<file path="config.mk">
export PLATFORM = asap7
export DESIGN_NAME = design_35
export DESIGN_NICKNAME = d
export VERILOG_FILES = /design/src/rtl/design_35.sv
export SDC_FILE = /design/constraint.sdc
export NUM_CORES = 1
export LEC_CHECK = 0
export BUFFER_PORTS_ARGS = -buffer_cell BUFx2_ASAP7_75t_R
export CORE_MARGIN = 0.75
export CORE_UTILIZATION = 45
export CORNER = BC
export CTS_BUF_LIST = BUFx8_ASAP7_75t_R
export DETAILED_ROUTE_END_ITERATION = 10
export PLACE_DENSITY = 0.84
export SLEW_MARGIN = 10
export SYNTH_ARGS = -nofsm -noshare
export SYNTH_HDL_FRONTEND = slang
export SYNTH_SLANG_ARGS = --single-unit
</file>
<file path="constraint.sdc">
# times in ps, capacitances in fF
create_clock -name clk -period 190 [get_ports clk]
set_input_delay 28.5 -clock clk [delete_from_list [all_inputs] [get_ports clk]]
set_output_delay 28.5 -clock clk [all_outputs]
set_load 3 [all_outputs]
</file>
<file path="src/rtl/design_35.sv">
// design_35: registered W-bit adder with a one-cycle start/valid handshake.
// Define DESIGN_35_ASSERT_EN to compile embedded SVA checks and their shadow registers.
module design_35 #(
    parameter int W = 8
) (
    input  logic         clk,
    input  logic         rst_n,
    input  logic         start,
    input  logic [W-1:0] a,
    input  logic [W-1:0] b,
    output logic [W-1:0] y,
    output logic         valid
);

    logic [W-1:0] w_sum;
    logic [W-1:0] r_y;
    logic         r_valid;

    // W-bit add: the carry-out is discarded, so the result is modulo 2^W
    assign w_sum = a + b;

    always_ff @(posedge clk or negedge rst_n) begin
        if (!rst_n) begin
            r_valid <= 1'b0;
            r_y     <= '0;
        end else begin
            r_valid <= start;
            if (start) begin
                r_y <= w_sum;
            end
        end
    end

    assign y     = r_y;
    assign valid = r_valid;

`ifdef DESIGN_35_ASSERT_EN
    logic [W-1:0] r_sh_a;
    logic [W-1:0] r_sh_b;
    logic [W-1:0] w_chk;

    // Operands of the previous cycle, kept apart from the datapath register
    always_ff @(posedge clk or negedge rst_n) begin
        if (!rst_n) begin
            r_sh_a <= '0;
            r_sh_b <= '0;
        end else begin
            r_sh_a <= a;
            r_sh_b <= b;
        end
    end

    assign w_chk = r_sh_a + r_sh_b;

    a_rst_valid : assert property (
        @(posedge clk) !rst_n |-> !valid
    ) else $error("reset/valid");

    a_latency : assert property (
        @(posedge clk) disable iff (!rst_n) start |=> valid
    ) else $error("latency/valid");

    a_datapath : assert property (
        @(posedge clk) disable iff (!rst_n) valid |-> (y == w_chk)
    ) else $error("datapath");
`endif

endmodule

</file>
; ---- Yosys cells after proc, flatten, opt, wreduce, memory -nomap -nowiden
; Index checks and enable logic that the tools add are counted.
[op_classes]
n_addsub = 1
[op_table]
columns = cell, n
row1 = $add A8 B8 Y8, 1
[totals]
word_cells = 3
reg_bits = 9
out_inout_bits = 9

; ---- Logic depth before layout (Yosys ltp)
; Gate-level depths: netlist of the first run.
[depth]
depth_word = 1
ltp_mapped = 7

; ---- Worst setup path after synthesis of the first run
; Ideal clock, no wire load.
[synth_timing]
path_type = input -> register
start = input port a[0]
end = register r_y[4] (netlist: y[4])
path_buffers = 0
arrival_ps = 145.9
path_stages = 7
slack_ps = 29.3
required_ps = 175.2
setup_time_ps = 14.8
path_cell_list = AND2x2 FAx1 INVx1 AO21x1 AO22x1 XOR2x2 AO21x1
[synth_between]
elab_chain_len = 1
[synth_rtl]
columns = item, line
row1 = "start, declared", 9  ; input logic [W-1:0] a,
row2 = $add A8 B8 Y8, 20  ; assign w_sum = a + b;
row3 = "end signal, assigned", 29  ; r_y <= w_sum;
row4 = "end, declared", 16  ; logic [W-1:0] r_y;
; Every way passes these cells.
; A chain may end at the register's enable or synchronous reset.

; ---- Final worst setup path of the first run
; Ends and elaborated chain as after synthesis.

==> results of run 1 <==
[final cells by class]
cell class | count | area, µm²
clock buffers | 3 | 0.525
clock inverters | 1 | 0.0583
fillers | 137 | 7.60
inverters | 14 | 0.612
multi-input cells | 55 | 6.43
flip-flops and latches | 9 | 3.41
well taps | 34 | 0.991
tie cells | 9 | 0.394
repair buffers | 28 | 2.04
[how the worst max path moves through the flow]
stage | from | endpoint | slack [ps]
2_1_floorplan | a[0] | y[4]$_DFFE_PN0P_ | 29
3_3_place_gp | a[0] | y[4]$_DFFE_PN0P_ | 11
3_5_place_dp | a[0] | y[4]$_DFFE_PN0P_ | 8
4_1_cts | a[0] | y[4]$_DFFE_PN0P_ | 40
5_1_grt | a[0] | y[4]$_DFFE_PN0P_ | 36
6_report | a[0] | y[4]$_DFFE_PN0P_ | 40
[stage by stage]
| stage | utilization (%) | cell area (µm²) |
|---|---|---|
| floorplan | - | 10.9 |
| finish | 65.6 | 14.5 |
| CTS | 65.6 | 14.5 |
| global route | 65.6 | 14.5 |
| global placement | 62.6 | 13.8 |
| detailed placement | 62.6 | 13.8 |
[routing by layer]
metal	global-route usage, %	share of wire, %	vias to the layer above
M7	0	0	-
M6	0	0	0
M5	4.41	9.6	0
M4	0.936	3.6	18
M3	11.5	46	33
M2	11.2	39	386
M1	-	-	326
[cell families (layout without fill, tap and decap cells)]
kind of cell	Yosys count	in the layout	synth area share, %
XOR/XNOR	10	10	15.3
adder cells (fa/ha/maj)	4	4	5.66
other	1	9	0.414
buffers and inverters	15	46	6.48
AO/OA/AOI/OAI	20	20	22.2
flip-flops	9	9	32.3
AND/OR/NAND/NOR	21	21	17.7
[power groups by stage]
stage | Sequential, W | Combinational (W) | Clock [W]
detailed placement | 0.0000845 | 0.000110 | 0
finish | 0.0000836 | 0.000110 | 0.000100
CTS | 0.0000837 | 0.000111 | 0.000101
global placement | 0.0000844 | 0.000109 | 0
floorplan | 0.0000837 | 0.0000788 | 0
global route | 0.0000845 | 0.000116 | 0.000104
[state kept, by name, summed over array words and instances (netlist names)]
register and cells:
valid 1, y 8
[synthesized netlist by cell type (all sizes together) (2+ instances only)]
library cell / instances / area [µm²]
INV: 14 / 0.612
DFFASRHQN: 9 / 3.41
NAND2: 6 / 0.525
AO21: 5 / 0.452
NOR2: 5 / 0.437
OA21: 5 / 0.510
XNOR2: 5 / 0.816
XOR2: 5 / 0.802
AND2: 3 / 0.262
MAJ: 3 / 0.394
OAI21: 3 / 0.350
OR2: 3 / 0.262
AND3: 2 / 0.190
OA211: 2 / 0.233
[critical path: stages]
cell	delay (ps)
BUFx2	13
AND2x2	19
FAx1	22
INVx1	9
AO21x1	18
AO22x1	21
XOR2x2	24
AO21x1	13
==> results.sh, run 1 <==
export IMPL_status="finished, final reports clean"
export IMPL_layout_commonest_cell="BUFx2"
export IMPL_post_cts_resized=0
export IMPL_pwr_share_comb_pct=37.5
export IMPL_async_flop_share_pct=100
export IMPL_cp_max_fo=3
export IMPL_route_detailed_drc=0
export IMPL_final_antenna_net_count=0
export IMPL_ys_seq_area_share_pct=32.3
export IMPL_rsz0062_at_grt="no"
export IMPL_clk_pin_slew_ps=8
export IMPL_synth_main_ff_cell="DFFASRHQNx1"
export IMPL_slew_headroom_pct=84.5
export IMPL_cts_max_level=1
export IMPL_setup_viol_count_final=0
export IMPL_ys_warn_count=1
export IMPL_p_leak_nw=7.90
export IMPL_synth_avg_cell_area_um2=0.132
export IMPL_grt_pass1_wl_um=303
export IMPL_fp_dieH_um=6.35
export IMPL_place_congestion=0.458
export IMPL_p_per_area_nw_per_um2=20300
export IMPL_drive_gt1_share_pct=50.4
export IMPL_hold_viol=0
export IMPL_post_place_ws_ps=7.91
export IMPL_irDropWorstVdd_uv=7860
export IMPL_start_util_pct=47.9
export IMPL_worstSkewPairLatency_ps=31
export IMPL_timing_rr_end="y[7]$_DFFE_PN0P_"
export IMPL_fmax_ghz=6.69
export IMPL_cts_sinks=9
export IMPL_critPathKind="in -> reg"
export IMPL_area_growth_pct=36.8
export IMPL_syn_area_um2=10.6
export IMPL_startpoint_type="primary input"
export IMPL_root_buffer="BUFx8"
export IMPL_finClkSkew_ps=0
export IMPL_clkPwrFrac_pct=34.1
export IMPL_fin_crit_ps=150
export IMPL_track_usage_pct=5.71
export IMPL_setup_slack_ps=40.5
export IMPL_core_area_um2=22.1
export IMPL_cts_setup_buffers=0
export IMPL_reg2reg_depth=3
export IMPL_p_switching_w=0.0000870
export IMPL_drt_initial_drc_count=25
export IMPL_hold_worst_slack_ps=6.70
export IMPL_rrSetupSlack_ps=92
export IMPL_io_pins=28
export IMPL_m2_length_um=65
export IMPL_seqPwrFrac_pct=28.4
export IMPL_grt_max_degree=17
export IMPL_mostFrequentLayoutCells="28 x BUFx2, 14 x INVx1, 9 x DFFASRHQNx1, 9 x TIEHIx1, 6 x NAND2x1"
export IMPL_final_cells=153
export IMPL_synth_seq_cells=9
export IMPL_wl_per_cell_um=1.08
export IMPL_dp_cells=148
export IMPL_dieArea_um2=40.3
export IMPL_dr_wl_m3_um=77
export IMPL_cts_tree="built"
export IMPL_fin_setup_tns_ps=0
export IMPL_hold_path_class="in -> async"
export IMPL_cp_required_ps=208
export IMPL_portBuffers=27
export IMPL_cts_buffer_depth=2
export IMPL_worst_pin_slew_ps=49.6
export IMPL_drt_wl_total_um=166
export IMPL_dr_pass1_iters=2
export IMPL_reg2reg_from="y[7]$_DFFE_PN0P_"
export IMPL_syn_inst=80
export IMPL_cts_made_buffers=3
export IMPL_hpwl_um=150
export IMPL_routed_via_count=763
export IMPL_p_sw_share_pct=29.6
export IMPL_ys_types=27
export IMPL_antenna_cells=0
export IMPL_end_kind="register"
export IMPL_worstPathArrival_ps=167
export IMPL_num_nets_final=140
export IMPL_internal_power_w=0.000207
export IMPL_grt_pass1_vias=855
export IMPL_holdBufCountCts=1
export IMPL_totalPowerFinal_w=0.000294
export IMPL_cap_violations=0
export IMPL_die_w_um=6.35
export IMPL_drv_slew=0
export IMPL_final_period_utilization_pct=78.7
export IMPL_overflow=0
export IMPL_via_per_inst=4.99
export IMPL_rows=17
export IMPL_wl_m4_um=6
No activity file was read; power rests on OpenSTA's default activity.
==> inputs of run 2 (changes only) <==
--- a/config.mk
+++ b/config.mk
@@ -5,6 +5,7 @@
 export SDC_FILE = /design/constraint.sdc
 export NUM_CORES = 1
 export LEC_CHECK = 0
+export ABC_AREA = 1
 export BUFFER_PORTS_ARGS = -buffer_cell BUFx2_ASAP7_75t_R
 export CORE_MARGIN = 0.75
 export CORE_UTILIZATION = 45
==> constraint.sdc (replaced) <==
# times in ps, capacitances in fF
create_clock -name clk -period 135 [get_ports clk]
set_input_delay 20.25 -clock clk [delete_from_list [all_inputs] [get_ports clk]]
set_output_delay 20.25 -clock clk [all_outputs]
set_load 3 [all_outputs]
==> results.sh, run 2 <==
export IMPL_cts_max_level=1
export IMPL_dr_pass1_iters=2
export IMPL_ys_types=22
export IMPL_p_leak_nw=10.5
export IMPL_register_area_um2=3.41
export IMPL_area_growth_pct=42.9
export IMPL_grt_pass1_wl_um=412
export IMPL_antenna_cells=0
export IMPL_dieArea_um2=48.1
export IMPL_start_util_pct=48.1
export IMPL_drt_initial_drc_count=13
export IMPL_drv_slew=0
export IMPL_yosys_top_cells_area="DFFASRHQNx1 26%, XOR2x2 11%, NAND2x1 9.9%"
export IMPL_place_congestion=0.475
export IMPL_ys_warn_count=1
export IMPL_rrSetupSlack_ps=51
export IMPL_drt_wl_total_um=217
export IMPL_num_nets_final=187
export IMPL_portBuffers=27
export IMPL_fmax_ghz=7.73
export IMPL_startpoint_type="primary input"
export IMPL_rows=19
export IMPL_slowest_stage="XOR2x2"
export IMPL_final_cells=204
export IMPL_slowest_delay_ps=24
export IMPL_track_usage_pct=6.54
export IMPL_worst_pin_slew_ps=53.9
export IMPL_wl_per_cell_um=1.06
export IMPL_overflow=0
export IMPL_setup_viol_count_final=0
export IMPL_synth_seq_cells=9
export IMPL_io_pins=28
export IMPL_synth_top_cells_by_count="19 x INVx1, 15 x NAND2x1, 15 x NOR2x1"
export IMPL_final_period_utilization_pct=95.9
export IMPL_hold_worst_slack_ps=6.94
export IMPL_clk_pin_slew_ps=8
export IMPL_min_path_cells=2
export IMPL_routed_via_count=946
export IMPL_cp_max_fo=3
export IMPL_synth_top_area_share_pct=25.6
export IMPL_synth_most_common_cell="INVx1"
export IMPL_root_buffer="BUFx8"
export IMPL_syn_inst=108
export IMPL_crit_end="y[4]$_DFFE_PN0P_"
export IMPL_route_detailed_drc=0
export IMPL_end_kind="register"
export IMPL_grt_max_degree=10
export IMPL_fin_util_pct=68.7
export IMPL_timing_rr_end="y[6]$_DFFE_PN0P_"
export IMPL_m2_length_um=77
export IMPL_cp_startpoint="a[0]"
export IMPL_p_per_area_nw_per_um2=24300
export IMPL_synth_avg_cell_area_um2=0.123
export IMPL_cts_setup_buffers=0
export IMPL_die_w_um=6.94
export IMPL_reg2reg_from="y[6]$_DFFE_PN0P_"
export IMPL_hold_path_class="in -> reg"
export IMPL_irDropWorstVdd_uv=13100
export IMPL_crit_chain="BUFx2 -> NAND2x2 -> INVx2 -> FAx1 -> INVx1 -> NAND3x2 -> NAND2x1 -> XOR2x2 -> AO21x2"
export IMPL_cap_violations=0
export IMPL_fill_cells=173
export IMPL_hpwl_um=206
export IMPL_totalPowerFinal_w=0.000463
export IMPL_synth_main_ff_cell="DFFASRHQNx1"
export IMPL_syn_area_um2=13.3
export IMPL_fin_crit_ps=129
export IMPL_largest_reg_flops=8
export IMPL_cts_sinks=9
export IMPL_fin_setup_tns_ps=0
export IMPL_multi_input_area_um2=8.85
export IMPL_dr_wl_m3_um=119
export IMPL_async_flop_share_pct=100
export IMPL_layout_commonest_cell="BUFx2"
export IMPL_final_antenna_net_count=0
export IMPL_slew_headroom_pct=83.2
export IMPL_rsz0062_at_grt="no"
export IMPL_finClkSkew_ps=0
export IMPL_cp_required_ps=153
export IMPL_mostFrequentLayoutCells="29 x BUFx2, 20 x INVx1, 17 x BUFx3"
export IMPL_worstSkewPairLatency_ps=31
export IMPL_core_area_um2=27.7
export IMPL_cts_buffer_depth=2
export IMPL_hold_viol=0
export IMPL_grt_pass1_vias=1098
export IMPL_synth_top_cell_by_area="DFFASRHQNx1"
export IMPL_cts_made_buffers=3
export IMPL_fp_dieH_um=6.94
export IMPL_drive_gt1_share_pct=44.0
export IMPL_critPathKind="in -> reg"
export IMPL_ys_seq_area_share_pct=25.6
export IMPL_wl_m4_um=10
export IMPL_cts_tree="built"
export IMPL_reg2reg_depth=3
export IMPL_worstPathArrival_ps=148
export IMPL_dp_cells=198
export IMPL_via_per_inst=4.64
export IMPL_status="finished, final reports clean"
## run 2: layout make-up
| type | instances | share of cell area (%) |
|---|---|---|
| Clock buffer | 3 | 2.76 |
| Clock inverter | 1 | 0.230 |
| Inverter | 21 | 4.98 |
| Multi-Input combinational cell | 76 | 46.5 |
| Sequential cell | 9 | 17.9 |
| Tap cell | 38 | 5.82 |
| Tie cell | 9 | 2.07 |
| Timing Repair Buffer | 47 | 19.7 |
## run 2: cells by family (layout without fill, tap and decap cells)
family,count (synthesis),count (layout),synth area share [%]
adders and majority gates,1,1,1.53
xor gates and xnor gates,11,11,13.3
AOI/OAI and AO/OA,25,25,21.2
buffers and inverters,22,72,8.00
and+or+nand+nor,39,39,30.0
DFF,9,9,25.6
other,1,9,0.329
## run 2: worst min path at each step
stage | slack (ps) | from | to
6_report | 7 | start | y[2]$_DFFE_PN0P_
5_1_grt | 7 | start | y[2]$_DFFE_PN0P_
4_1_cts | 7 | start | y[2]$_DFFE_PN0P_
3_5_place_dp | 25 | rst_n | y[2]$_DFFE_PN0P_
3_3_place_gp | 25 | rst_n | y[0]$_DFFE_PN0P_
2_1_floorplan | 3 | rst_n | valid$_DFF_PN0_
## run 2: critical path, delay by kind of cell
| kind | cells | cell delay (ps) |
|---|---|---|
| XOR/XNOR | 1 | 24 |
| AND/OR/NAND/NOR | 3 | 33 |
| AO/OA/AOI/OAI | 1 | 14 |
| buffers and inverters | 3 | 40 |
| adder cells (fa/ha/maj) | 1 | 15 |
## run 2: what timing repair did
| item | in CTS | in global routing |
|---|---|---|
| resized for setup | 0 | 0 |
| hold endpoints to repair | 9 | 0 |
| hold buffers | 2 | 0 |
| setup endpoints to repair | 0 | 0 |
## run 2: power by group
group / switching, W / internal, W
clock: 0.0000370 / 0.000102
combinational: 0.000114 / 0.000100
sequential: 0.00000725 / 0.000103
total: 0.000158 / 0.000305
## run 2: metal layers
metal  vias up  part of all wire, %  global-route usage, %
M4          13                  4.6                   1.88
M6           0                    0                      0
M3          32                   55                   14.7
M1         435                    -                      -
M2         466                   35                   11.7
M5           0                  3.7                   3.36
M7           -                    0                      0
## run 2: through the flow
| stage | area, µm² | setup slack [ps] |
|---|---|---|
| after floorplan | 13.7 | -10.2 |
| after global placement | 18.3 | -25.8 |
| after detailed placement | 18.3 | -27.4 |
| after CTS | 19.0 | 5.47 |
| after global routing | 19.0 | 0.0788 |
| final | 19.0 | 5.56 |
==> inputs of run 3 (changes only) <==
--- a/config.mk
+++ b/config.mk
@@ -7,12 +7,14 @@
 export LEC_CHECK = 0
 export ABC_AREA = 1
 export BUFFER_PORTS_ARGS = -buffer_cell BUFx2_ASAP7_75t_R
+export CELL_PAD_IN_SITES_DETAIL_PLACEMENT = 1
+export CELL_PAD_IN_SITES_GLOBAL_PLACEMENT = 2
 export CORE_MARGIN = 0.75
-export CORE_UTILIZATION = 45
+export CORE_UTILIZATION = 30
 export CORNER = BC
 export CTS_BUF_LIST = BUFx8_ASAP7_75t_R
 export DETAILED_ROUTE_END_ITERATION = 10
-export PLACE_DENSITY = 0.84
+export PLACE_DENSITY = 0.89
 export SLEW_MARGIN = 10
 export SYNTH_ARGS = -nofsm -noshare
 export SYNTH_HDL_FRONTEND = slang
==> results.sh, run 3 (synthesis results as in run 2) <==
export IMPL_cp_required_ps=153
export IMPL_finClkSkew_ps=0
export IMPL_largest_reg_flops=8
export IMPL_p_leak_nw=10.5
export IMPL_whs_endpoint="valid$_DFF_PN0_"
export IMPL_hold_worst_slack_ps=9.38
export IMPL_rows=24
export IMPL_area_growth_pct=45.3
export IMPL_cp_max_fo=3
export IMPL_slowest_delay_ps=24
export IMPL_fin_crit_ps=130
export IMPL_route_detailed_drc=0
export IMPL_via_per_inst=4.67
export IMPL_slew_headroom_pct=82.9
export IMPL_worstSkewPairLatency_ps=31
export IMPL_timing_rr_end="y[7]$_DFFE_PN0P_"
export IMPL_post_cts_resized=0
export IMPL_num_nets_final=188
export IMPL_wl_m4_um=16
export IMPL_hold_path_class="in -> reg"
export IMPL_antenna_cells=0
export IMPL_grt_pass1_wl_um=457
export IMPL_final_period_utilization_pct=96.7
export IMPL_routed_via_count=1004
export IMPL_clk_pin_slew_ps=8
export IMPL_mostFrequentLayoutCells="29 x BUFx2, 20 x INVx1, 19 x BUFx3"
export IMPL_die_w_um=8.16
export IMPL_drt_initial_drc_count=5
export IMPL_root_buffer="BUFx8"
export IMPL_setup_viol_count_final=0
export IMPL_wl_per_cell_um=1.15
export IMPL_grt_pass1_vias=1132
export IMPL_end_kind="register"
export IMPL_min_from="start"
export IMPL_fp_dieH_um=8.16
export IMPL_hold_viol=0
export IMPL_final_cells=215
export IMPL_irDropWorstVdd_uv=4330
export IMPL_core_area_um2=43.0
export IMPL_drive_gt1_share_pct=44.3
export IMPL_worstPathArrival_ps=148
export IMPL_dp_cells=209
export IMPL_grt_max_degree=10
export IMPL_fmax_ghz=7.66
export IMPL_rsz0062_at_grt="no"
export IMPL_dieArea_um2=66.6
export IMPL_cts_max_level=1
export IMPL_worst_pin_slew_ps=54.9
export IMPL_drt_wl_total_um=247
export IMPL_cap_violations=0
export IMPL_overflow=0
export IMPL_cts_made_buffers=3
export IMPL_io_pins=28
export IMPL_reg2reg_depth=3
export IMPL_min_path_cells=2
export IMPL_cts_sinks=9
export IMPL_dr_pass1_iters=2
export IMPL_startpoint_type="primary input"
export IMPL_layout_commonest_cell="BUFx2"
export IMPL_rrSetupSlack_ps=51
export IMPL_clkPwrFrac_pct=29.7
export IMPL_final_antenna_net_count=0
export IMPL_p_sw_share_pct=34.1
export IMPL_dr_wl_m3_um=133
export IMPL_status="finished, final reports clean"
export IMPL_hpwl_um=232
export IMPL_p_switching_w=0.000158
export IMPL_place_congestion=0.482
export IMPL_reg2reg_from="y[7]$_DFFE_PN0P_"
export IMPL_cts_buffer_depth=2
export IMPL_cts_tree="built"
export IMPL_slowest_stage="XOR2x2"
export IMPL_seqPwrFrac_pct=23.8
export IMPL_track_usage_pct=5.27
export IMPL_crit_chain="BUFx2 -> NAND2x2 -> INVx2 -> FAx1 -> INVx1 -> NAND3x2 -> NAND2x1 -> XOR2x2 -> AO21x2"
export IMPL_internal_power_w=0.000305
export IMPL_start_util_pct=30.9
export IMPL_drv_slew=0
export IMPL_p_per_area_nw_per_um2=23900
export IMPL_pwr_share_comb_pct=46.5
export IMPL_critPathKind="in -> reg"
export IMPL_portBuffers=27
export IMPL_m2_length_um=87
export IMPL_routed_top_layer="M5"
-- run 3: cell count changes in the layout (fill, tap and decap cells not counted) --
cell,delta
BUFx6f,-1
BUFx3,+2
-- run 3: timing repair --
action	CTS	global route
hold buffers	2	0
setup buffers	0	0
hold endpoints to repair	9	0
-- run 3: metal layers --
metal	up-vias	GRT usage (%)
M5	0	1.83
M6	0	0
M1	436	-
M3	36	12.0
M2	516	9.41
M7	-	0
M4	16	2.11
-- run 3: power by group through the flow --
stage / logic [W] / clock network, W / registers, W
3_5_place_dp: 0.000216 / 0 / 0.000112
6_report: 0.000215 / 0.000138 / 0.000110
4_1_cts: 0.000218 / 0.000139 / 0.000111
5_1_grt: 0.000227 / 0.000144 / 0.000111
3_3_place_gp: 0.000213 / 0 / 0.000111
2_1_floorplan: 0.000144 / 0 / 0.000111
-- run 3: stage by stage --
step           instance area (µm²)  setup TNS (ps)  util, %  setup slack [ps]  power, W
2_1_floorplan                 13.7           -14.2        -             -10.2  0.000255
3_3_place_gp                  18.6           -85.4     43.3             -26.0  0.000324
3_5_place_dp                  18.6           -98.6     43.3             -28.2  0.000328
4_1_cts                       19.3               0     45.0              4.10  0.000468
5_1_grt                       19.3               0     45.0             0.624  0.000482
6_report                      19.3               0     45.0              4.52  0.000463
-- run 3: layout make-up --
type	instances	area [µm²]
inverter	21	0.948
clock buffer	3	0.525
timing repair buffer	48	3.78
fill	317	23.7
multi-input combinational	76	8.85
tie	9	0.394
sequential	9	3.41
clock inverter	1	0.0437
tap	48	1.40
-- run 3: worst max path at each step --
stage          start                to  slack, ps  cells past startpoint
6_report        a[0]  y[4]$_DFFE_PN0P_          5                      9
3_5_place_dp    a[0]  y[4]$_DFFE_PN0P_        -28                      9
4_1_cts         a[0]  y[4]$_DFFE_PN0P_          4                      9
5_1_grt         a[0]  y[4]$_DFFE_PN0P_        0.6                      9
2_1_floorplan   a[0]  y[4]$_DFFE_PN0P_        -10                      8
3_3_place_gp    a[0]  y[4]$_DFFE_PN0P_        -26                      9
-- run 3: worst max-delay path: cells and delay by family --
family	cells	cell delay, ps
compound gates	1	14
fa+ha+maj	1	15
buf+inv	3	40
xor+xnor	1	24
simple gates	3	34
